**config.mk**
```make
export PLATFORM = ihp-sg13g2
export DESIGN_NAME = ldst_vaddr_arbiter_flat
export DESIGN_NICKNAME = d
export VERILOG_FILES = /design/src/rtl/ldst_vaddr_arbiter_if.sv /design/src/rtl/ldst_vaddr_arbiter.sv /design/src/flat_wrapper.sv
export SDC_FILE = /design/constraint.sdc
export NUM_CORES = 1
export LEC_CHECK = 0
export BUFFER_PORTS_ARGS = -buffer_cell sg13g2_buf_2
export CAP_MARGIN = 15
export CORE_MARGIN = 24
export CORE_UTILIZATION = 45
export DETAILED_ROUTE_END_ITERATION = 12
export GPL_ROUTABILITY_DRIVEN = 1
export PLACE_DENSITY = 0.81
export SYNTH_ARGS = -nofsm -noshare
export SYNTH_HDL_FRONTEND = slang
export SYNTH_SLANG_ARGS = --single-unit
```
**constraint.sdc**
```tcl
create_clock -name clk_i -period 1.4 [get_ports clk_i]
set_input_delay 0.21 -clock clk_i [delete_from_list [all_inputs] [get_ports clk_i]]
set_output_delay 0.21 -clock clk_i [all_outputs]
set_load 0.05 [all_outputs]
```
**src/rtl/ldst_vaddr_arbiter_if.sv**
```systemverilog
// ----------------------------------------------------------------------------
// ldst_vaddr_pkg / ldst_vaddr_arbiter_if
//
// Purpose
//   ldst_vaddr_pkg holds the shared widths and access/exception types used
//   by the load/store virtual-address path.
//
//   ldst_vaddr_arbiter_if bundles every handshake and bus signal around the
//   virtual-address arbiter. It carries:
//     - the load-buffer (lb_*) and store-buffer (sb_*) request channels
//     - the single request channel towards the address adder
//     - the adder result channel and its demultiplexed copy back to LB/SB
//     - the synchronous pipeline flush
//
// Modports
//   slave  : the arbiter's view. It receives requests, flush and results.
//            It drives the ready signals, the adder request register and
//            the result demux.
//   master : the surrounding pipeline's view (LB, SB, adder, flush source).
//
// Handshake rule (all channels)
//   A transfer happens on a rising clock edge where valid and ready are both
//   high. A producer holding valid keeps its payload stable until the
//   transfer. Ready may only be high while the matching valid is high.
// ----------------------------------------------------------------------------
package ldst_vaddr_pkg;

    localparam int XLEN  = 64;
    localparam int I_IMM = 12;

    typedef enum logic [2:0] {
        LS_BYTE              = 3'd0,
        LS_HALFWORD          = 3'd1,
        LS_WORD              = 3'd2,
        LS_DOUBLEWORD        = 3'd3,
        LS_BYTE_UNSIGNED     = 3'd4,
        LS_HALFWORD_UNSIGNED = 3'd5,
        LS_WORD_UNSIGNED     = 3'd6
    } ldst_type_t;

    typedef enum logic [1:0] {
        VADDER_NO_EXCEPT    = 2'd0,
        VADDER_ALIGN_EXCEPT = 2'd1,
        VADDER_PAGE_EXCEPT  = 2'd2
    } vadder_except_t;

endpackage

interface ldst_vaddr_arbiter_if #(
    parameter int IDX_LEN = 8
) ();

    // Pipeline flush, synchronous to the arbiter clock.
    logic                              flush;

    // Load-buffer request channel.
    logic                              lb_valid;
    logic                              lb_ready;
    logic [ldst_vaddr_pkg::XLEN-1:0]   lb_rs1_value;
    logic [ldst_vaddr_pkg::I_IMM-1:0]  lb_imm_value;
    logic [IDX_LEN-1:0]                lb_idx;
    ldst_vaddr_pkg::ldst_type_t        lb_ldst_type;

    // Store-buffer request channel.
    logic                              sb_valid;
    logic                              sb_ready;
    logic [ldst_vaddr_pkg::XLEN-1:0]   sb_rs1_value;
    logic [ldst_vaddr_pkg::I_IMM-1:0]  sb_imm_value;
    logic [IDX_LEN-1:0]                sb_idx;
    ldst_vaddr_pkg::ldst_type_t        sb_ldst_type;

    // Registered request towards the address adder.
    logic                              adder_valid;
    logic                              adder_ready;
    logic                              is_store;
    logic [ldst_vaddr_pkg::XLEN-1:0]   rs1_value;
    logic [ldst_vaddr_pkg::I_IMM-1:0]  imm_value;
    logic [IDX_LEN-1:0]                lsb_idx;
    ldst_vaddr_pkg::ldst_type_t        ldst_type;

    // Result coming back from the adder.
    logic                              res_valid;
    logic                              res_is_store;
    logic [ldst_vaddr_pkg::XLEN-1:0]   res_vaddr;
    logic [IDX_LEN-1:0]                res_idx;
    ldst_vaddr_pkg::vadder_except_t    res_except;

    // Result steered back to LB or SB; payload shared by both.
    logic                              lb_res_valid;
    logic                              sb_res_valid;
    logic [ldst_vaddr_pkg::XLEN-1:0]   lsb_res_vaddr;
    logic [IDX_LEN-1:0]                lsb_res_idx;
    ldst_vaddr_pkg::vadder_except_t    lsb_res_except;

    modport slave (
        input  flush,
        input  lb_valid, lb_rs1_value, lb_imm_value, lb_idx, lb_ldst_type,
        output lb_ready,
        input  sb_valid, sb_rs1_value, sb_imm_value, sb_idx, sb_ldst_type,
        output sb_ready,
        output adder_valid, is_store, rs1_value, imm_value, lsb_idx, ldst_type,
        input  adder_ready,
        input  res_valid, res_is_store, res_vaddr, res_idx, res_except,
        output lb_res_valid, sb_res_valid, lsb_res_vaddr, lsb_res_idx, lsb_res_except
    );

    modport master (
        output flush,
        output lb_valid, lb_rs1_value, lb_imm_value, lb_idx, lb_ldst_type,
        input  lb_ready,
        output sb_valid, sb_rs1_value, sb_imm_value, sb_idx, sb_ldst_type,
        input  sb_ready,
        input  adder_valid, is_store, rs1_value, imm_value, lsb_idx, ldst_type,
        output adder_ready,
        output res_valid, res_is_store, res_vaddr, res_idx, res_except,
        input  lb_res_valid, sb_res_valid, lsb_res_vaddr, lsb_res_idx, lsb_res_except
    );

endinterface

```
**src/rtl/ldst_vaddr_arbiter.sv**
```systemverilog
// ----------------------------------------------------------------------------
// ldst_vaddr_arbiter
//
// Purpose
//   Arbitrates address-computation requests from the load buffer and the
//   store buffer into the single virtual-address adder. The winner is held
//   in a one-entry output register with a valid/ready handshake towards the
//   adder. Loads win by default. A starvation counter bounds how many
//   consecutive loads may pass a waiting store, so stores always progress.
//   The adder result is steered back to LB or SB with zero latency.
//
// Parameters
//   IDX_LEN    : width of the LB/SB entry index. It must match the IDX_LEN
//                of the connected interface instance.
//   STARVE_MAX : maximum number of consecutive load grants while a store is
//                waiting. Must be at least 1.
//
// Ports
//   clk_i      : clock
//   rst_n_i    : asynchronous, active-low reset
//   bus        : ldst_vaddr_arbiter_if.slave. It carries the LB/SB request
//                channels, the adder request and result channels, the
//                result demux and the flush.
//   starve_cnt : current starvation count, exposed for observation
//
// Handshake rule
//   A transfer happens on a rising edge with valid and ready both high.
//   lb_ready/sb_ready are asserted only for the granted, valid requester.
//   They are asserted when the output register can take a new entry: it is
//   either empty, or being drained by the adder in the same cycle.
//   The output register holds stable while adder_valid is high and
//   adder_ready is low.
// ----------------------------------------------------------------------------
module ldst_vaddr_arbiter
    import ldst_vaddr_pkg::*;
#(
    parameter  int IDX_LEN    = 8,
    parameter  int STARVE_MAX = 4,
    localparam int CNT_W      = $clog2(STARVE_MAX + 1)
) (
    input  logic             clk_i,
    input  logic             rst_n_i,
    ldst_vaddr_arbiter_if.slave bus,
    output logic [CNT_W-1:0] starve_cnt
);

    // ------------------------------------------------------------------
    // Request register contents
    // ------------------------------------------------------------------
    typedef struct packed {
        logic               is_store;
        logic [XLEN-1:0]    rs1_value;
        logic [I_IMM-1:0]   imm_value;
        logic [IDX_LEN-1:0] idx;
        ldst_type_t         ldst_type;
    } req_t;

    localparam req_t REQ_RESET = '{
        is_store:  1'b0,
        rs1_value: '0,
        imm_value: '0,
        idx:       '0,
        ldst_type: LS_DOUBLEWORD
    };

    logic             req_valid_q;
    req_t             req_q;
    logic [CNT_W-1:0] starve_cnt_q;

    // ------------------------------------------------------------------
    // Grant and ready
    // ------------------------------------------------------------------
    logic can_accept;
    logic starved;
    logic grant_lb;
    logic grant_sb;
    logic lb_take;
    logic sb_take;
    req_t req_next;

    always_comb begin
        can_accept = 1'b0;
        starved    = 1'b0;
        grant_sb   = 1'b0;
        grant_lb   = 1'b0;
        lb_take    = 1'b0;
        sb_take    = 1'b0;
        req_next   = REQ_RESET;

        // An entry leaving towards the adder frees the slot in the same
        // cycle, so issue continues back-to-back without a bubble.
        can_accept = !req_valid_q || bus.adder_ready;

        // A store that has already watched STARVE_MAX loads go ahead takes
        // the next grant, even against a valid load.
        starved  = (starve_cnt_q == CNT_W'(STARVE_MAX));
        grant_sb = bus.sb_valid && (!bus.lb_valid || starved);
        grant_lb = bus.lb_valid && !grant_sb;

        // No grant is taken in a flush cycle. The requester keeps valid
        // and retries after the flush.
        lb_take = grant_lb && can_accept && !bus.flush;
        sb_take = grant_sb && can_accept && !bus.flush;

        if (grant_sb) begin
            req_next.is_store  = 1'b1;
            req_next.rs1_value = bus.sb_rs1_value;
            req_next.imm_value = bus.sb_imm_value;
            req_next.idx       = bus.sb_idx;
            req_next.ldst_type = bus.sb_ldst_type;
        end else begin
            req_next.is_store  = 1'b0;
            req_next.rs1_value = bus.lb_rs1_value;
            req_next.imm_value = bus.lb_imm_value;
            req_next.idx       = bus.lb_idx;
            req_next.ldst_type = bus.lb_ldst_type;
        end
    end

    // ------------------------------------------------------------------
    // Output request register
    // Priority: flush > accept (which also covers a simultaneous drain) >
    // drain > hold.
    // ------------------------------------------------------------------
    always_ff @(posedge clk_i or negedge rst_n_i) begin
        if (!rst_n_i) begin
            req_valid_q <= 1'b0;
            req_q       <= REQ_RESET;
        end else if (bus.flush) begin
            req_valid_q <= 1'b0;
            req_q       <= REQ_RESET;
        end else if (lb_take || sb_take) begin
            req_valid_q <= 1'b1;
            req_q       <= req_next;
        end else if (bus.adder_ready) begin
            // The payload is left in place after a drain. Only valid drops.
            req_valid_q <= 1'b0;
        end
    end

    // ------------------------------------------------------------------
    // Starvation counter
    // The counter counts loads that overtook a waiting store. It restarts
    // whenever no store is waiting or a store is finally granted.
    // ------------------------------------------------------------------
    always_ff @(posedge clk_i or negedge rst_n_i) begin
        if (!rst_n_i) begin
            starve_cnt_q <= '0;
        end else if (bus.flush || !bus.sb_valid || sb_take) begin
            starve_cnt_q <= '0;
        end else if (lb_take && !starved) begin
            starve_cnt_q <= starve_cnt_q + CNT_W'(1);
        end
    end

    assign starve_cnt = starve_cnt_q;

    // ------------------------------------------------------------------
    // Interface outputs: ready and adder request
    // ------------------------------------------------------------------
    assign bus.lb_ready    = lb_take;
    assign bus.sb_ready    = sb_take;
    assign bus.adder_valid = req_valid_q;
    assign bus.is_store    = req_q.is_store;
    assign bus.rs1_value   = req_q.rs1_value;
    assign bus.imm_value   = req_q.imm_value;
    assign bus.lsb_idx     = req_q.idx;
    assign bus.ldst_type   = req_q.ldst_type;

    // ------------------------------------------------------------------
    // Result demux
    // The payload goes to both buffers. Only the valid is steered.
    // A result arriving during a flush belongs to squashed work, so it
    // is dropped.
    // ------------------------------------------------------------------
    assign bus.lb_res_valid   = bus.res_valid && !bus.res_is_store && !bus.flush;
    assign bus.sb_res_valid   = bus.res_valid &&  bus.res_is_store && !bus.flush;
    assign bus.lsb_res_vaddr  = bus.res_vaddr;
    assign bus.lsb_res_idx    = bus.res_idx;
    assign bus.lsb_res_except = bus.res_except;

endmodule
```
**src/flat_wrapper.sv**
```systemverilog
// flat-port wrapper written by rule: the top's interface ports become plain ports
module ldst_vaddr_arbiter_flat import ldst_vaddr_pkg::*;
#(
    parameter  int IDX_LEN    = 8,
    parameter  int STARVE_MAX = 4,
    localparam int CNT_W      = $clog2(STARVE_MAX + 1)
)
  (clk_i, rst_n_i, starve_cnt, bus_flush, bus_lb_valid, bus_lb_rs1_value, bus_lb_imm_value, bus_lb_idx, bus_lb_ldst_type, bus_lb_ready, bus_sb_valid, bus_sb_rs1_value, bus_sb_imm_value, bus_sb_idx, bus_sb_ldst_type, bus_sb_ready, bus_adder_valid, bus_is_store, bus_rs1_value, bus_imm_value, bus_lsb_idx, bus_ldst_type, bus_adder_ready, bus_res_valid, bus_res_is_store, bus_res_vaddr, bus_res_idx, bus_res_except, bus_lb_res_valid, bus_sb_res_valid, bus_lsb_res_vaddr, bus_lsb_res_idx, bus_lsb_res_except);
  ldst_vaddr_arbiter_if #(.IDX_LEN(IDX_LEN)) bus_i ();
  input  logic clk_i;
  input  logic rst_n_i;
  output logic [CNT_W-1:0] starve_cnt;
  input wire logic [$bits(bus_i.flush)-1:0] bus_flush;
  input wire logic [$bits(bus_i.lb_valid)-1:0] bus_lb_valid;
  input wire logic [$bits(bus_i.lb_rs1_value)-1:0] bus_lb_rs1_value;
  input wire logic [$bits(bus_i.lb_imm_value)-1:0] bus_lb_imm_value;
  input wire logic [$bits(bus_i.lb_idx)-1:0] bus_lb_idx;
  input wire logic [$bits(bus_i.lb_ldst_type)-1:0] bus_lb_ldst_type;
  output wire logic [$bits(bus_i.lb_ready)-1:0] bus_lb_ready;
  input wire logic [$bits(bus_i.sb_valid)-1:0] bus_sb_valid;
  input wire logic [$bits(bus_i.sb_rs1_value)-1:0] bus_sb_rs1_value;
  input wire logic [$bits(bus_i.sb_imm_value)-1:0] bus_sb_imm_value;
  input wire logic [$bits(bus_i.sb_idx)-1:0] bus_sb_idx;
  input wire logic [$bits(bus_i.sb_ldst_type)-1:0] bus_sb_ldst_type;
  output wire logic [$bits(bus_i.sb_ready)-1:0] bus_sb_ready;
  output wire logic [$bits(bus_i.adder_valid)-1:0] bus_adder_valid;
  output wire logic [$bits(bus_i.is_store)-1:0] bus_is_store;
  output wire logic [$bits(bus_i.rs1_value)-1:0] bus_rs1_value;
  output wire logic [$bits(bus_i.imm_value)-1:0] bus_imm_value;
  output wire logic [$bits(bus_i.lsb_idx)-1:0] bus_lsb_idx;
  output wire logic [$bits(bus_i.ldst_type)-1:0] bus_ldst_type;
  input wire logic [$bits(bus_i.adder_ready)-1:0] bus_adder_ready;
  input wire logic [$bits(bus_i.res_valid)-1:0] bus_res_valid;
  input wire logic [$bits(bus_i.res_is_store)-1:0] bus_res_is_store;
  input wire logic [$bits(bus_i.res_vaddr)-1:0] bus_res_vaddr;
  input wire logic [$bits(bus_i.res_idx)-1:0] bus_res_idx;
  input wire logic [$bits(bus_i.res_except)-1:0] bus_res_except;
  output wire logic [$bits(bus_i.lb_res_valid)-1:0] bus_lb_res_valid;
  output wire logic [$bits(bus_i.sb_res_valid)-1:0] bus_sb_res_valid;
  output wire logic [$bits(bus_i.lsb_res_vaddr)-1:0] bus_lsb_res_vaddr;
  output wire logic [$bits(bus_i.lsb_res_idx)-1:0] bus_lsb_res_idx;
  output wire logic [$bits(bus_i.lsb_res_except)-1:0] bus_lsb_res_except;
  assign bus_i.flush = bus_flush;
  assign bus_i.lb_valid = bus_lb_valid;
  assign bus_i.lb_rs1_value = bus_lb_rs1_value;
  assign bus_i.lb_imm_value = bus_lb_imm_value;
  assign bus_i.lb_idx = bus_lb_idx;
  assign bus_i.lb_ldst_type = bus_lb_ldst_type;
  assign bus_lb_ready = bus_i.lb_ready;
  assign bus_i.sb_valid = bus_sb_valid;
  assign bus_i.sb_rs1_value = bus_sb_rs1_value;
  assign bus_i.sb_imm_value = bus_sb_imm_value;
  assign bus_i.sb_idx = bus_sb_idx;
  assign bus_i.sb_ldst_type = bus_sb_ldst_type;
  assign bus_sb_ready = bus_i.sb_ready;
  assign bus_adder_valid = bus_i.adder_valid;
  assign bus_is_store = bus_i.is_store;
  assign bus_rs1_value = bus_i.rs1_value;
  assign bus_imm_value = bus_i.imm_value;
  assign bus_lsb_idx = bus_i.lsb_idx;
  assign bus_ldst_type = bus_i.ldst_type;
  assign bus_i.adder_ready = bus_adder_ready;
  assign bus_i.res_valid = bus_res_valid;
  assign bus_i.res_is_store = bus_res_is_store;
  assign bus_i.res_vaddr = bus_res_vaddr;
  assign bus_i.res_idx = bus_res_idx;
  assign bus_i.res_except = bus_res_except;
  assign bus_lb_res_valid = bus_i.lb_res_valid;
  assign bus_sb_res_valid = bus_i.sb_res_valid;
  assign bus_lsb_res_vaddr = bus_i.lsb_res_vaddr;
  assign bus_lsb_res_idx = bus_i.lsb_res_idx;
  assign bus_lsb_res_except = bus_i.lsb_res_except;
  ldst_vaddr_arbiter #(.IDX_LEN(IDX_LEN), .STARVE_MAX(STARVE_MAX)) u_core (.clk_i(clk_i), .rst_n_i(rst_n_i), .bus(bus_i), .starve_cnt(starve_cnt));
endmodule
```
**ihp-sg13g2_excerpts/config.mk**
```make
# Some lines of ihp-sg13g2/config.mk
# A value set with ?= is a default, which the design's own settings replace.
export DONT_USE_CELLS += \
sg13g2_lgcp_1 \
sg13g2_sighold \
sg13g2_slgcp_1 \
sg13g2_dfrbp_2
export IO_PLACER_V ?= Metal2
export IO_PLACER_H ?= Metal3
export CORE_MARGIN ?= 17.5
export PLACE_DENSITY ?= 0.65
export MIN_ROUTING_LAYER    ?= Metal2
export MAX_ROUTING_LAYER    ?= Metal5
```
**ihp-sg13g2_excerpts/tech.lef**
```lef
# Some lines of ihp-sg13g2/lef/sg13g2_tech.lef
LAYER Metal2
  TYPE ROUTING ;
  DIRECTION VERTICAL ;
  PITCH 0.48 ;
  WIDTH 0.20 ;
END Metal2
LAYER Metal3
  TYPE ROUTING ;
  DIRECTION HORIZONTAL ;
  PITCH 0.42 ;
  WIDTH 0.20 ;
END Metal3
LAYER Metal4
  TYPE ROUTING ;
  DIRECTION VERTICAL ;
  PITCH 0.48 ;
  WIDTH 0.20 ;
END Metal4
LAYER Metal5
  TYPE ROUTING ;
  DIRECTION HORIZONTAL ;
  PITCH 0.42 ;
  WIDTH 0.20 ;
END Metal5
# Some lines of ihp-sg13g2/lef/sg13g2_stdcell.lef
SITE CoreSite
  CLASS CORE ;
  SIZE 0.48 BY 3.78 ;
END CoreSite
```
**ihp-sg13g2_excerpts/setRC.tcl**
```tcl
# Some lines of ihp-sg13g2/setRC.tcl
# Resistance in kohm and capacitance in pF, per um of wire. Final timing uses extracted values instead.
set_layer_rc -layer Metal2 -resistance 2.53519E-03 -capacitance 1.69121E-04
set_layer_rc -layer Metal3 -resistance 1.54329E-03 -capacitance 1.82832E-04
set_layer_rc -layer Metal4 -resistance 6.31424E-04 -capacitance 1.66454E-04
set_layer_rc -layer Metal5 -resistance 6.84051E-04 -capacitance 8.57431E-05
set_wire_rc -signal -resistance 2.07259E-03 -capacitance 1.73072E-04
set_wire_rc -clock -resistance 2.48603E-03 -capacitance 1.44812E-04
```
**ihp-sg13g2_excerpts/cells.lib**
```liberty
/* Parts of the Liberty data used for synthesis and timing (excerpt, values as in the source).
   Cells: for some kinds of gate, the type with the most instances after synthesis of the first run.
   Some cells of the worst setup path after layout of the first run are included. Some of that
   path's arcs have their delay table, in full. Further tables are examples, with their first few
   index points only. Everything else is left out. */
/* ihp-sg13g2/lib/sg13g2_stdcell_typ_1p20V_25C.lib */
library (sg13g2_stdcell_typ_1p20V_25C) {
  delay_model : table_lookup;
  capacitive_load_unit (1,pf);
  leakage_power_unit : "1pW";
  time_unit : "1ns";
  voltage_unit : "1V";
  input_threshold_pct_fall : 50;
  input_threshold_pct_rise : 50;
  nom_temperature : 25;
  nom_voltage : 1.2;
  output_threshold_pct_fall : 50;
  output_threshold_pct_rise : 50;
  slew_lower_threshold_pct_fall : 20;
  slew_lower_threshold_pct_rise : 20;
  slew_upper_threshold_pct_fall : 80;
  slew_upper_threshold_pct_rise : 80;
  operating_conditions (sg13g2_stdcell_typ_1p20V_25C) {
    process : 1;
    temperature : 25;
    voltage : 1.2;
  }
  lu_table_template (TIMING_DELAY_7x7ds1) {
    variable_1 : input_net_transition;
    variable_2 : total_output_net_capacitance;
  }
  power_lut_template (passive_POWER_7x1ds1) {
    variable_1 : input_transition_time;
  }
  cell (sg13g2_and4_1) {
    area : 14.5152;
    pin (X) {
      direction : "output";
      function : "(A*B*C*D)";
      timing () {
        related_pin : "C";
        timing_sense : positive_unate;
        timing_type : combinational;
        cell_rise (TIMING_DELAY_7x7ds1) {
          index_1 ("0.0186, 0.0966, 0.174, 0.3294, 0.6408, 1.263, 2.5074");
          index_2 ("0.001, 0.0234, 0.039, 0.0648, 0.108, 0.18, 0.3");
          values ( \
            "0.135677, 0.218892, 0.264012, 0.336482, 0.456441, 0.65585, 0.988265", \
            "0.163985, 0.247489, 0.292928, 0.36531, 0.48539, 0.684994, 1.01794", \
            "0.185561, 0.270213, 0.315775, 0.388469, 0.508559, 0.708161, 1.04128", \
            "0.219531, 0.307341, 0.353256, 0.42628, 0.546785, 0.74646, 1.07889", \
            "0.270197, 0.363509, 0.410133, 0.483019, 0.603446, 0.803371, 1.13614", \
            "0.337828, 0.445484, 0.495133, 0.56716, 0.688023, 0.887675, 1.21953", \
            "0.431613, 0.562597, 0.6174, 0.694354, 0.817206, 1.01706, 1.35046" \
          );
        }
      }
    }
    pin (A) {
      direction : "input";
      capacitance : 0.00236977;
      rise_capacitance : 0.0023564;
      fall_capacitance : 0.00238314;
    }
    pin (B) {
      direction : "input";
      capacitance : 0.00249579;
      rise_capacitance : 0.00253026;
      fall_capacitance : 0.00246131;
    }
    pin (C) {
      direction : "input";
      capacitance : 0.00249119;
      rise_capacitance : 0.00253497;
      fall_capacitance : 0.00244741;
    }
    pin (D) {
      direction : "input";
      capacitance : 0.00249915;
      rise_capacitance : 0.00255237;
      fall_capacitance : 0.00244592;
    }
  }
  cell (sg13g2_buf_1) {
    area : 7.2576;
    cell_leakage_power : 110.317;
    pin (X) {
      direction : "output";
      function : "A";
    }
    pin (A) {
      direction : "input";
      capacitance : 0.00226339;
      rise_capacitance : 0.00229273;
      fall_capacitance : 0.00223405;
    }
  }
  cell (sg13g2_buf_8) {
    area : 23.5872;
    pin (X) {
      direction : "output";
      function : "A";
      timing () {
        related_pin : "A";
        timing_sense : positive_unate;
        timing_type : combinational;
        cell_rise (TIMING_DELAY_7x7ds1) {
          index_1 ("0.0186, 0.0966, 0.174, 0.3294, 0.6408, 1.263, 2.5074");
          index_2 ("0.001, 0.1872, 0.312, 0.5184, 0.864, 1.44, 2.4");
          values ( \
            "0.0558704, 0.128711, 0.172578, 0.244419, 0.365035, 0.565099, 0.898737", \
            "0.0936785, 0.167695, 0.211413, 0.283443, 0.403843, 0.604508, 0.938082", \
            "0.118276, 0.194256, 0.23788, 0.309986, 0.430223, 0.630608, 0.964049", \
            "0.153844, 0.234287, 0.277558, 0.348997, 0.468887, 0.668695, 1.00243", \
            "0.202884, 0.292883, 0.335451, 0.406911, 0.526009, 0.725633, 1.05896", \
            "0.269509, 0.377137, 0.419155, 0.489546, 0.608051, 0.806617, 1.13888", \
            "0.359444, 0.487487, 0.536873, 0.606497, 0.725066, 0.923544, 1.25452" \
          );
        }
      }
    }
    pin (A) {
      direction : "input";
      capacitance : 0.00856578;
      rise_capacitance : 0.00870885;
      fall_capacitance : 0.00842272;
    }
  }
  cell (sg13g2_dfrbpq_1) {
    area : 48.9888;
    cell_leakage_power : 510.516;
    pin (Q) {
      direction : "output";
      function : "IQ";
    }
    pin (CLK) {
      direction : "input";
      capacitance : 0.00276968;
      rise_capacitance : 0.00296935;
      fall_capacitance : 0.00253673;
      internal_power () {
        rise_power (passive_POWER_7x1ds1) {
          index_1 ("0.0186, 0.0966, 0.174");
          values ( \
            "0.0110468, 0.0106605, 0.0106869" \
          );
        }
      }
    }
    pin (D) {
      direction : "input";
      capacitance : 0.00141962;
      rise_capacitance : 0.00140953;
      fall_capacitance : 0.00142972;
    }
    pin (RESET_B) {
      direction : "input";
      capacitance : 0.00508666;
      rise_capacitance : 0.00509659;
      fall_capacitance : 0.00507838;
    }
    ff (IQ,IQN) {
      clear : "RESET_B'";
      clocked_on : "CLK";
      next_state : "D";
    }
  }
  cell (sg13g2_nor3_1) {
    area : 9.072;
    cell_leakage_power : 95.0841;
    pin (Y) {
      direction : "output";
      function : "!(A+B+C)";
    }
    pin (A) {
      direction : "input";
      capacitance : 0.00301098;
      rise_capacitance : 0.00297013;
      fall_capacitance : 0.00305182;
    }
    pin (B) {
      direction : "input";
      capacitance : 0.00302226;
      rise_capacitance : 0.00301265;
      fall_capacitance : 0.00303188;
    }
    pin (C) {
      direction : "input";
      capacitance : 0.00289876;
      rise_capacitance : 0.00297618;
      fall_capacitance : 0.00282134;
    }
  }
  cell (sg13g2_o21ai_1) {
    area : 9.072;
    cell_leakage_power : 126.64;
    pin (Y) {
      direction : "output";
      function : "!((A1+A2)*B1)";
    }
    pin (A1) {
      direction : "input";
      capacitance : 0.00337155;
      rise_capacitance : 0.00346418;
      fall_capacitance : 0.00327892;
    }
    pin (A2) {
      direction : "input";
      capacitance : 0.0033406;
      rise_capacitance : 0.00352754;
      fall_capacitance : 0.00315366;
    }
    pin (B1) {
      direction : "input";
      capacitance : 0.00320963;
      rise_capacitance : 0.00329962;
      fall_capacitance : 0.00311964;
    }
  }
}
```
Word-level counts from Yosys, hierarchy flattened
Cells that the tools add are included.
Widths: inputs -> output; s select.
- add/subtract/negate cells: 1
- $mul: 0
- divide/modulo/power cells: 0
- $lt $le $gt $ge: 0
- equal/unequal tests: 1
- shift-type cells: 0
- mux-type cells: 8
- bitwise operators: 0
- reduce and logical (&&, ||, !) cells: 26
- operators by type and width (kind ; number):
    $mux 88 ; 3
    $logic_and 1x1->1 ; 11
    $logic_not 1->1 ; 7
    $mux 3 ; 2
    $logic_or 1x1->1 ; 5
    $reduce_bool 2->1 ; 2
    $add 3x1->3 const B ; 1
    $eq 3x3->1 const B ; 1
    $mux 1 ; 3
    $reduce_bool 3->1 ; 1
- bits in registers: 92
- latch bits: 0
- bits in writable memories: 0
- ROM bits: 0
- bits of input ports: 256
- output and inout bits: 170
- logic and storage cells: 43
- memories: 0

Logic depth before layout (Yosys ltp)
Gate-level depths: netlist of the first run.
- depth after elaboration: 10
- mapped depth: 8
- depth with buffers taken out: 4

Least setup slack after synthesis of the first run
Ideal clock, no wire load.
- kind: register -> output
- start point: reg u_core.starve_cnt_q[1] (netlist: u_core.starve_cnt[1])
- end point: out bus_sb_ready
- arrival: 1148 ps
- required time: 1190 ps
- path slack: 42 ps
- stages on the path, launching flop included: 6
- path buffers: 1
- path through: dfrbpq_1 -> buf_8 -> nand2b_1 -> o21ai_1 -> inv_1 -> nor3_1
- word-level cells in the longest chain between the ends: 5
- ends and longest elaborated chain (item ; line ; RTL):
    start, declared ; ldst_vaddr_arbiter.sv:68 ; logic [CNT_W-1:0] starve_cnt_q;
    start signal, assigned ; ldst_vaddr_arbiter.sv:152 ; starve_cnt_q <= starve_cnt_q + CNT_W'(1);
    $eq 3x3->1 ; ldst_vaddr_arbiter.sv:96 ; starved = (starve_cnt_q == CNT_W'(STARVE_MAX));
    $logic_or 1x1->1 ; ldst_vaddr_arbiter.sv:97 ; grant_sb = bus.sb_valid && (!bus.lb_valid || starved);
    $logic_and 1x1->1 ; ldst_vaddr_arbiter.sv:97 ;
    $logic_and 1x1->1 (2 in a row) ; ldst_vaddr_arbiter.sv:103 ; sb_take = grant_sb && can_accept && !bus.flush;
    end, declared ; flat_wrapper.sv:25 ; output wire logic [$bits(bus_i.sb_ready)-1:0] bus_sb_ready;
Every way passes these cells.

Worst setup path after layout of the first run
- start point: reg u_core.starve_cnt_q[2] (netlist: u_core.starve_cnt[2])
- end point: reg u_core.req_q, in the netlist u_core.bus.rs1_value[34]
- word-level cells in the longest chain between the ends: 9
- elaborated cells on any way between the ends: 14
- classes of those cells: eq/ne (1); mux (3); reduce/logical (10)
- ends and longest elaborated chain (item ; line ; RTL):
    $eq 3x3->1 * ; ldst_vaddr_arbiter.sv:96 ;
    $logic_or 1x1->1 * ; ldst_vaddr_arbiter.sv:97 ;
    $logic_and 1x1->1 * ; ldst_vaddr_arbiter.sv:97 ;
    $logic_not 1->1 ; ldst_vaddr_arbiter.sv:98 ; grant_lb = bus.lb_valid && !grant_sb;
    $logic_and 1x1->1 ; ldst_vaddr_arbiter.sv:98 ;
    $logic_and 1x1->1 (2 in a row) ; ldst_vaddr_arbiter.sv:102 ; lb_take = grant_lb && can_accept && !bus.flush;
    $logic_or 1x1->1 ; ldst_vaddr_arbiter.sv:132 ; end else if (lb_take || sb_take) begin
    $reduce_bool 2->1 (no line) ; n/a ;
    end signal, assigned ; ldst_vaddr_arbiter.sv:134 ; req_q <= req_next;
    end, declared ; ldst_vaddr_arbiter.sv:67 ; req_t req_q;
Mark *: on every way between the ends. The rest lies on a longest branch, timed or not. The select of a mux whose other input is x is not followed.
A chain may end at the register's enable or synchronous reset.

Use of the excerpt's cells after synthesis of the first run
- cells by type (cell type ; number ; area (um2)):
    nor3_1 ; 93 ; 843.7
    buf_1 ; 93 ; 675.0
    dfrbpq_1 ; 92 ; 4507.0
    o21ai_1 ; 91 ; 825.6
    and4_1 ; 85 ; 1233.8
    buf_8 ; 19 ; 448.2
    other types (23) ; 239 ; 2886.6
    total ; 712 ; 11419.7

Slew, load and delay along the final worst setup path of the first run
Loads are pin plus wire capacitance. Wire resistance can move a delay away from a plain table lookup.
- kind: register -> register
- launch clock arrival: 0.3064 ns
- arc by arc (cell type ; timing arc ; edges ; input wire delay (ns) ; input transition (ns) ; load capacitance (pF) ; arc delay (ns) ; arrival at the output (ns)):
    dfrbpq_2 ; CLK to Q ; rise to fall ; 0.0000 ; 0.0281 ; 0.0252 ; 0.2042 ; 0.5106
    nor2b_2 ; B_N to Y ; fall to fall ; 0.0003 ; 0.0511 ; 0.0061 ; 0.0921 ; 0.6030
    a22oi_1 ; B2 to Y ; fall to rise ; 0.0001 ; 0.0278 ; 0.0137 ; 0.1279 ; 0.7310
    buf_8 ; A to X ; rise to rise ; 0.0001 ; 0.1480 ; 0.0233 ; 0.1189 ; 0.8500
    buf_2 ; A to X ; rise to rise ; 0.0006 ; 0.0307 ; 0.0406 ; 0.1215 ; 0.9722
    buf_2 ; A to X ; rise to rise ; 0.0014 ; 0.0918 ; 0.0267 ; 0.1309 ; 1.1045
    buf_1 ; A to X ; rise to rise ; 0.0003 ; 0.0652 ; 0.0313 ; 0.1576 ; 1.2624
    and4_1 ; C to X ; rise to rise ; 0.0003 ; 0.1334 ; 0.0062 ; 0.1938 ; 1.4565
    nor3_2 ; B to Y ; rise to fall ; 0.0000 ; 0.0504 ; 0.0029 ; 0.0396 ; 1.4961
- arrival: 1.4961 ns
- required time: 1.5845 ns
- path slack: 0.0884 ns

==> key figures, run 1 <==
Layout
  – Commonest non-fill, non-tap cells in the layout: 302 x buf_2, 95 x inv_1, 92 x nor3_1
  – Fraction of layout cells with a size suffix above 1: 0.433
  – Synthesis-to-layout area growth: 24.3%
  – Diodes inserted: 0
  – Final nets: 1,254
  – # fillers: 1,332
  – Commonest non-fill, non-tap cell in the layout: buf_2
  – Post-route core utilization: 0.577

Placement
  – # port buffers: 277
  – Routability cong.: 0.573
  – DP HPWL: 26,000 um

Run
  – Max cap viols: 0

Worst setup path
  – Setup Crit Path Kind: flip-flop to flip-flop
  – Setup slack, reg-to-reg: 0.09 ns
  – Worst endpoint required time: 1.58 ns
  – Largest fanout on the critical path: 8
  – Critical path capture point type: flip-flop
  – CP Launch Type: flip-flop
  – Max stage delay on crit path: 0.20 ns
  – CP arrival: 1.50 ns
  – Crit-path most repeated cell: buf_2
  – Worst path slowest cell: dfrbpq_2
  – Crit-path cells: nor2b_2 -> a22oi_1 -> buf_8 -> buf_2 -> buf_2 -> buf_1 -> and4_1 -> nor3_2

Floorplanning
  – Initial core utilization: 0.464
  – Chip width: 207 um
  – Top Ports: 426
  – Area of the die: 0.0430 mm^2
  – Core area: 0.0246 mm^2
  – Tap cells: 0
  – Die Y: 207 um
  – Row count: 41

Routing
  – Post-route ant nets: 0
  – DRT Metal2 WL: 16,100 um
  – First DRT Iteration DRCs: 339
  – Wire per inst: 31.1 um
  – Via count: 5,979
  – DR WL Metal3: 14,300 um
  – First-pass iteration count of the detailed router: 4
  – Final wirelength: 31,100 um
  – Routed Metal4 length: 730 um
  – Vias/cell: 5.98
  – Remaining DRCs: 0

Power
  – Final Power: 7.90 mW
  – Pwr dens: 557 mW/mm^2
  – Worst vdd ir: 8310 uV
  – Pleak: 754 nW

STA
  – Max_slew headroom: 0.899
  – Final hold vios: 0
  – Max-fanout violation count: 1
  – Max Freq: 762 MHz
  – Max-slew violation count: 0
  – Final Skew: 0.0157 ns
  – Slew @ Worst Pin: 0.253 ns
  – Fin crit period: 1.31 ns
  – Period utilization: 0.937
  – Final setup violation count: 0

Logic synthesis
  – XOR/XNOR Fraction of Synth Area: 0
  – Syn Std Cell Area: 0.0114 mm^2
  – Top area cells in the synthesized netlist: dfrbpq_1 39%, nor3_2 11%, and4_1 11%
  – Top cell type's share of synthesized area: 0.395
  – Largest family of logic cells by synthesized area: simple AND/OR/NAND/NOR gates
  – Fraction of the yosys area taken by sequential cells: 0.395
  – Synth Net Count: 968
  – Multiplexer area fraction after synthesis: 0.00318
  – Yosys cell types: 29
  – Compound-gate portion of the synthesized area: 0.0786
  – Mapped Avg Cell Area: 16.0 um^2
  – Seq cells post-synth: 92
  – Synth warnings: 1
  – Syn Inst Count: 712
  – Area leader, netlist: dfrbpq_1
  – Simple-Gate Fraction of Synth Area: 0.316

GRT
  – GRT Total Usage: 0.0938
  – Gr ovfl total: 0
  – Initial antenna violation count: 0
  – First-pass GRT wire length: 44,900 um
  – Number of global-route vias before repair: 6,206
  – Largest net degree at the start of global routing: 17

CTS
  – CTS tree: built
  – Clock Latency Late Sink: 0.31 ns
  – Max Root-Sink Buffers: 2
  – # H-tree levels: 4
  – CTS buffer count: 17
  – Clk sinks: 92
  – Root Buffer: buf_8
  – CTS clk-pin slew, worst paths: 0.03 ns

Status
  – Failing checks: fanout limit
  – Outcome: finished, violations left

Hold path
  – Worst Hold Class: input pin to flip-flop
## Yosys cell counts (all sizes together)
cell type	number
a21o	1
a21oi	3
a22oi	3
and2	1
and3	2
and4	85
buf	147
dfrbpq	92
inv	93
mux2	2
nand2	3
nand2b	2
nand3	2
nand4	2
nor2	4
nor2b	5
nor3	173
o21ai	91
or3	1
## kinds of logic after synthesis
kind of cell           count (synthesis)
AND/OR/NAND/NOR                      280
buffers and inverters                240
AO/OA/AOI/OAI                         98
flip-flops                            92
multiplexers                           2
## where the power goes
part / internal, mW / switching (mW) / total (mW)
sequential: 3.81 / 0.0849 / 3.89
combinational: 0.561 / 0.923 / 1.48
clock: 1.72 / 0.807 / 2.53
total: 6.09 / 1.81 / 7.90
## worst paths after layout
check                                                          from                                    to  cells after the start
worst max-delay path               u_core.starve_cnt[2]$_DFFE_PN0P_  u_core.bus.rs1_value[34]$_DFFE_PN0P_                      8
worst min-delay path                                      bus_flush    u_core.bus.adder_valid$_DFFE_PN0P_                      2
worst max register to register     u_core.starve_cnt[2]$_DFFE_PN0P_  u_core.bus.rs1_value[34]$_DFFE_PN0P_                      8
worst min register to register  u_core.bus.ldst_type[0]$_DFFE_PN1P_   u_core.bus.ldst_type[0]$_DFFE_PN1P_                      2
max in group asynchronous                                   rst_n_i   u_core.bus.ldst_type[2]$_DFFE_PN0P_                      3
min in group asynchronous                                   rst_n_i   u_core.bus.rs1_value[9]$_DFFE_PN0P_                      1
## stage by stage
| stage | hold slack (ns) | worst slack [ns] | setup TNS [ns] | instance area, um^2 | cells |
|---|---|---|---|---|---|
| final | 0.0798 | 0.0884 | 0 | 14200 | 1000 |
| after global routing | 0.0352 | -0.0106 | -0.0124 | 14200 | 1000 |
| after CTS | 0.0660 | 0.00297 | 0 | 14100 | 996 |
| after detailed placement | 0.294 | 0.0478 | 0 | 13300 | 975 |
| after global placement | 0.278 | 0.129 | 0 | 13300 | 972 |
| after floorplan | 0.263 | 0.0416 | 0 | 11400 | 712 |
## final cells by class
class / count / area [um^2] / area share
Multi-Input combinational cell: 380 / 4550 / 0.321
Sequential cell: 92 / 4510 / 0.318
Timing Repair Buffer: 414 / 3850 / 0.271
Clock buffer: 17 / 749 / 0.0528
Inverter: 93 / 513 / 0.0362
Clock inverter: 4 / 21.8 / 0.00153
## registers in the layout (all words and copies together), names as in the netlist
register	count
u_core.bus.adder_valid	1
u_core.bus.rs1_value	64
u_core.bus.imm_value	12
u_core.bus.lsb_idx	8
u_core.bus.is_store	1
u_core.bus.ldst_type	3
u_core.starve_cnt	3
## routing by layer
layer,share of wire,vias to the layer above,GRT usage
Metal1,-,3035,-
Metal2,0.52,2780,0.227
Metal3,0.46,162,0.154
Metal4,0.023,2,0.00269
Metal5,0.000096,-,0
## timing repair
item	4_1_cts	5_1_grt
gates resized for setup	4	7
setup buffers	0	4
endpoints found under the setup margin	2	3
pin swaps	0	3
hold buffers	0	0
## critical path, delay by kind of cell (launching register included)
family / cells / cell delay, ns
simple gates: 3 / 0.32
flops: 1 / 0.20
compound gates: 1 / 0.13
buf+inv: 4 / 0.53
(Power assumes the default switching activity.)
==> inputs of run 2 (changes only) <==
- CORE_UTILIZATION: 45 -> 47
- CTS_BUF_LIST: default -> sg13g2_buf_8
- PLACE_DENSITY: 0.81 -> 0.84
==> key figures, run 2 (synthesis gave the netlist of run 1 again) <==
CTS
  – CTS buffer count: 17
  – CTS tree: built
  – Clk sinks: 92
  – # H-tree levels: 4
  – CTS clk-pin slew, worst paths: 0.04 ns
  – Root Buffer: buf_8
  – Max Root-Sink Buffers: 2
  – Clock Latency Late Sink: 0.24 ns
  – CTS Hold Bufs: 0

Routing
  – Vias/cell: 5.94
  – Remaining DRCs: 0
  – Routed Metal4 length: 787 um
  – Via count: 5,964
  – First-pass iteration count of the detailed router: 5
  – DR WL Metal3: 15,000 um
  – First DRT Iteration DRCs: 402
  – Wire per inst: 32.1 um
  – Post-route ant nets: 0
  – DRT Metal2 WL: 16,500 um
  – Final wirelength: 32,300 um

Status
  – Outcome: finished, violations left
  – Failing checks: fanout limit

Power
  – Pleak: 697 nW
  – Worst vdd ir: 12,500 uV
  – Sw power: 1.70 mW
  – Internal power: 5.23 mW
  – Switching Fraction: 0.246
  – Clk pwr share: 0.230
  – Final Power: 6.93 mW
  – Combinational share of power: 0.209
  – Pwr dens: 507 mW/mm^2
  – Sequential power share: 0.561

Worst setup path
  – Worst path slowest cell: dfrbpq_1
  – CP arrival: 1.12 ns
  – Critical path capture point type: output port
  – Largest fanout on the critical path: 6
  – CP Launch Type: flip-flop
  – Setup Crit Path Kind: flip-flop to output port
  – Worst endpoint required time: 1.19 ns
  – Crit-path most repeated cell: buf_4
  – Crit-path cells: nor2b_2 -> a22oi_1 -> buf_4 -> and3_1 -> buf_4
  – Max stage delay on crit path: 0.22 ns

STA
  – Slack of the critical path: 0.0711 ns
  – Slew @ Worst Pin: 0.247 ns
  – Max-slew violation count: 0
  – RSZ-0062 raised after global routing: false
  – Setup TNS Final: 0 ns
  – Final setup violation count: 0
  – Fin crit period: 1.33 ns
  – Max_slew headroom: 0.901
  – Period utilization: 0.949
  – Final Skew: 0.00415 ns
  – Hold slack: 0.145 ns
  – Max Freq: 752 MHz
  – Final hold vios: 0
  – Max-fanout violation count: 1

Layout
  – Fraction of layout cells with a size suffix above 1: 0.407
  – Post-route core utilization: 0.582
  – # fillers: 1,290
  – Commonest non-fill, non-tap cells in the layout: 291 x buf_2, 116 x buf_1, 95 x inv_1
  – Commonest non-fill, non-tap cell in the layout: buf_2
  – Fin area: 0.0137 mm^2
  – Non-filler instance count after layout: 1,004
  – Max reg flops: 64
  – Final nets: 1,258
  – Synthesis-to-layout area growth: 19.8%
  – Diodes inserted: 0

GRT
  – GRT Total Usage: 0.0999
  – First-pass GRT wire length: 46,300 um
  – Number of global-route vias before repair: 6,275
  – Gr ovfl total: 0
  – Largest net degree at the start of global routing: 17
  – Initial antenna violation count: 0

Placement
  – Setup slack at placement: 0.0821 ns
  – DP HPWL: 27,100 um
  – # port buffers: 277
  – Routability cong.: 0.610
  – Placed Cells: 981
  – Area of placed instances: 0.0132 mm^2

Floorplanning
  – Area of the die: 0.0416 mm^2
  – Initial core utilization: 0.486
  – Core area: 0.0235 mm^2
  – Top Ports: 426
  – Row count: 40
  – Tap cells: 0
  – Die Y: 204 um
  – Chip width: 204 um

Hold path
  – Worst Hold Class: input pin to flip-flop

Run
  – Max cap viols: 0
[run 2: cell types whose count changed in the layout (fill, tap and decap cells not counted), sizes merged]
cell	change
buf	+4
[run 2: what timing repair did]
action                                  CTS  global route
resized for setup                         1             3
endpoints found under the setup margin    1             2
setup buffers                             0             2
gates cloned                              0             0
[run 2: final cells by class]
type                       count  area, um^2  share of cell area
clock buffer                  17         401              0.0293
timing repair buffer         418        3690               0.269
clock inverter                 4        21.8             0.00159
multi-input combinational    380        4550               0.333
inverter                      93         513              0.0375
sequential                    92        4510               0.329
[run 2: routing by layer]
metal	vias up	share of wire	global-route usage
Metal5	-	0	0
Metal3	159	0.46	0.165
Metal2	2766	0.51	0.237
Metal1	3039	-	-
Metal4	0	0.024	0.00527
[run 2: power groups by stage]
stage | clock [mW] | sequential [mW] | combinational (mW)
3_5_place_dp | 0 | 3.92 | 1.44
5_1_grt | 1.71 | 3.90 | 1.54
4_1_cts | 1.62 | 3.89 | 1.45
3_3_place_gp | 0 | 3.91 | 1.42
2_1_floorplan | 0 | 4.28 | 0.820
6_report | 1.59 | 3.89 | 1.45
[run 2: worst paths after layout]
check / from / to / slack (ns) / cells after the start
worst max register to register: u_core.starve_cnt[2]$_DFFE_PN0P_ / u_core.bus.rs1_value[16]$_DFFE_PN0P_ / 0.08 / 8
worst min register to register: u_core.bus.ldst_type[0]$_DFFE_PN1P_ / u_core.bus.ldst_type[0]$_DFFE_PN1P_ / 0.30 / 2
max in group asynchronous: rst_n_i / u_core.bus.rs1_value[31]$_DFFE_PN0P_ / 0.72 / 3
worst max-delay path: u_core.starve_cnt[2]$_DFFE_PN0P_ / bus_lb_ready / 0.07 / 5
min in group asynchronous: rst_n_i / u_core.bus.lsb_idx[5]$_DFFE_PN0P_ / 0.22 / 1
worst min-delay path: bus_flush / u_core.bus.adder_valid$_DFFE_PN0P_ / 0.15 / 2
[run 2: worst max-delay path, delay by kind of cell (launching register included)]
kind	cells	cell delay, ns
buf+inv	2	0.29
compound gates	1	0.13
flops	1	0.22
simple gates	2	0.24
==> inputs of run 3 (changes only) <==
==> constraint.sdc (replaced) <==
create_clock -name clk_i -period 1.4 [get_ports clk_i]
set_input_delay 0.35 -clock clk_i [delete_from_list [all_inputs] [get_ports clk_i]]
set_output_delay 0.35 -clock clk_i [all_outputs]
set_load 0.05 [all_outputs]
==> key figures, run 3 (synthesis gave the netlist of run 1 again) <==
STA
  – RSZ-0062 raised after global routing: true
  – Final Skew: 0.00491 ns
  – Hold slack: 0.288 ns
  – Max Freq: 737 MHz
  – Fin crit period: 1.36 ns
  – Slack of the critical path: 0.0432 ns
  – Final setup violation count: 0
  – Period utilization: 0.969
  – Max-fanout violation count: 1
  – Max-slew violation count: 0
  – Slew @ Worst Pin: 0.248 ns
  – Final hold vios: 0
  – Max_slew headroom: 0.901

Layout
  – Commonest non-fill, non-tap cell in the layout: buf_2
  – Register area: 0.00451 mm^2
  – Final nets: 1,257
  – # fillers: 1,257
  – Diodes inserted: 0
  – Commonest non-fill, non-tap cells in the layout: 298 x buf_2, 105 x inv_1, 100 x buf_1
  – Fraction of layout cells with a size suffix above 1: 0.423
  – Synthesis-to-layout area growth: 21.7%
  – Multi-input logic area: 0.00455 mm^2
  – Max reg flops: 64

CTS
  – Clock Latency Late Sink: 0.23 ns
  – Clk sinks: 92
  – CTS clk-pin slew, worst paths: 0.03 ns
  – # H-tree levels: 4
  – Root Buffer: buf_8
  – CTS Hold Bufs: 0
  – CTS tree: built
  – CTS buffer count: 17
  – Max Root-Sink Buffers: 2

GRT
  – Initial antenna violation count: 0
  – Gr ovfl total: 0
  – GRT Total Usage: 0.0977
  – Number of global-route vias before repair: 6,456
  – Largest net degree at the start of global routing: 17
  – First-pass GRT wire length: 46,000 um

Floorplanning
  – Die Y: 204 um
  – Top Ports: 426
  – Core area: 0.0235 mm^2
  – Initial core utilization: 0.486
  – Area of the die: 0.0416 mm^2
  – Tap cells: 0
  – Row count: 40
  – Chip width: 204 um

Worst setup path
  – Reg2reg end: u_core.bus.rs1_value[52]$_DFFE_PN0P_
  – Critical path launch point: u_core.starve_cnt[2]$_DFFE_PN0P_
  – Setup Crit Path Kind: flip-flop to flip-flop
  – R2r startpoint: u_core.starve_cnt[2]$_DFFE_PN0P_
  – Critical path capture point type: flip-flop
  – Crit-path most repeated cell: buf_1
  – Largest fanout on the critical path: 8
  – Setup slack, reg-to-reg: 0.04 ns
  – Worst endpoint required time: 1.51 ns
  – CP arrival: 1.46 ns
  – Worst path slowest cell: dfrbpq_2
  – CP Launch Type: flip-flop
  – Worst Reg-to-Reg Cells: 8
  – Crit-path cells: nor2b_2 -> a22oi_1 -> buf_4 -> buf_8 -> buf_1 -> buf_1 -> and4_1 -> nor3_2
  – Max stage delay on crit path: 0.20 ns

Routing
  – Final wirelength: 31,300 um
  – Via count: 5,925
  – First-pass iteration count of the detailed router: 4
  – Post-route ant nets: 0
  – First DRT Iteration DRCs: 250
  – Vias/cell: 5.85
  – Remaining DRCs: 0
  – Wire per inst: 30.9 um

Power
  – Worst vdd ir: 7190 uV
  – Sequential power share: 0.556
  – Pleak: 695 nW
  – Internal power: 5.28 mW
  – Final Power: 6.99 mW
  – Combinational share of power: 0.211
  – Switching Fraction: 0.246
  – Pwr dens: 503 mW/mm^2
  – Sw power: 1.72 mW
  – Clk pwr share: 0.233

Hold path
  – Worst Hold Class: flip-flop to flip-flop
  – WHS Endpoint: u_core.bus.ldst_type[1]$_DFFE_PN1P_
  – Hold Path Depth: 2
  – Hold_sp: u_core.bus.ldst_type[1]$_DFFE_PN1P_

Placement
  – DP HPWL: 26,300 um
  – # port buffers: 277
  – Routability cong.: 0.614
  – Setup slack at placement: -0.219 ns

Status
  – Failing checks: fanout limit
  – Outcome: finished, violations left

Run
  – Max cap viols: 0
-- run 3: cell count changes in the layout (fill, tap and decap cells not counted), sizes merged --
cell / change
inv: +10
buf: -1
-- run 3: worst max path at each step --
stage / endpoint / slack, ns / cells past startpoint
5_1_grt: bus_lb_ready / -0.03 / 5
3_5_place_dp: u_core.bus.imm_value[1]$_DFFE_PN0P_ / -0.22 / 9
6_report: u_core.bus.rs1_value[52]$_DFFE_PN0P_ / 0.04 / 8
2_1_floorplan: bus_lb_ready / 0.004 / 6
4_1_cts: bus_lb_ready / 0.004 / 5
3_3_place_gp: u_core.bus.rs1_value[7]$_DFFE_PN0P_ / -0.02 / 8
-- run 3: final cells by class --
type / instances / area share
clock inverters: 14 / 0.00548
inverters: 93 / 0.0369
multi-input cells: 380 / 0.328
repair buffers: 417 / 0.276
clock buffers: 17 / 0.0289
flip-flops and latches: 92 / 0.325
-- run 3: through the flow --
step | util | TNS, ns | area (um^2) | instances
2_1_floorplan | - | 0 | 11400 | 712
3_3_place_gp | 0.569 | -0.172 | 13400 | 979
3_5_place_dp | 0.569 | -4.51 | 13400 | 980
4_1_cts | 0.590 | 0 | 13900 | 1012
5_1_grt | 0.591 | -0.164 | 13900 | 1013
6_report | 0.591 | 0 | 13900 | 1013
-- run 3: what timing repair did --
action | CTS | global route
gates resized for setup | 2 | 3
setup buffers | 1 | 1
pin swaps | 1 | 1
endpoints found under the setup margin | 10 | 16
-- run 3: metal layers --
layer / up-vias / routed length [um] / global-route usage
Metal1: 3048 / - / -
Metal2: 2732 / 15800 / 0.227
Metal3: 145 / 14800 / 0.166
Metal4: 0 / 752 / 0.00432
Metal5: - / 0 / 0
-- run 3: power by group through the flow --
stage	combinational (mW)	sequential (mW)	clock, mW
6_report	1.47	3.89	1.63
5_1_grt	1.57	3.90	1.75
4_1_cts	1.47	3.89	1.66
3_5_place_dp	1.47	3.92	0
3_3_place_gp	1.45	3.92	0
2_1_floorplan	0.821	4.28	0
-- run 3: worst max-delay path, delay by kind of cell (launching register included) --
family,cells,cell delay [ns]
and+or+nand+nor,3,0.34
AOI/OAI and AO/OA,1,0.13
DFF,1,0.20
buffers and inverters,4,0.57
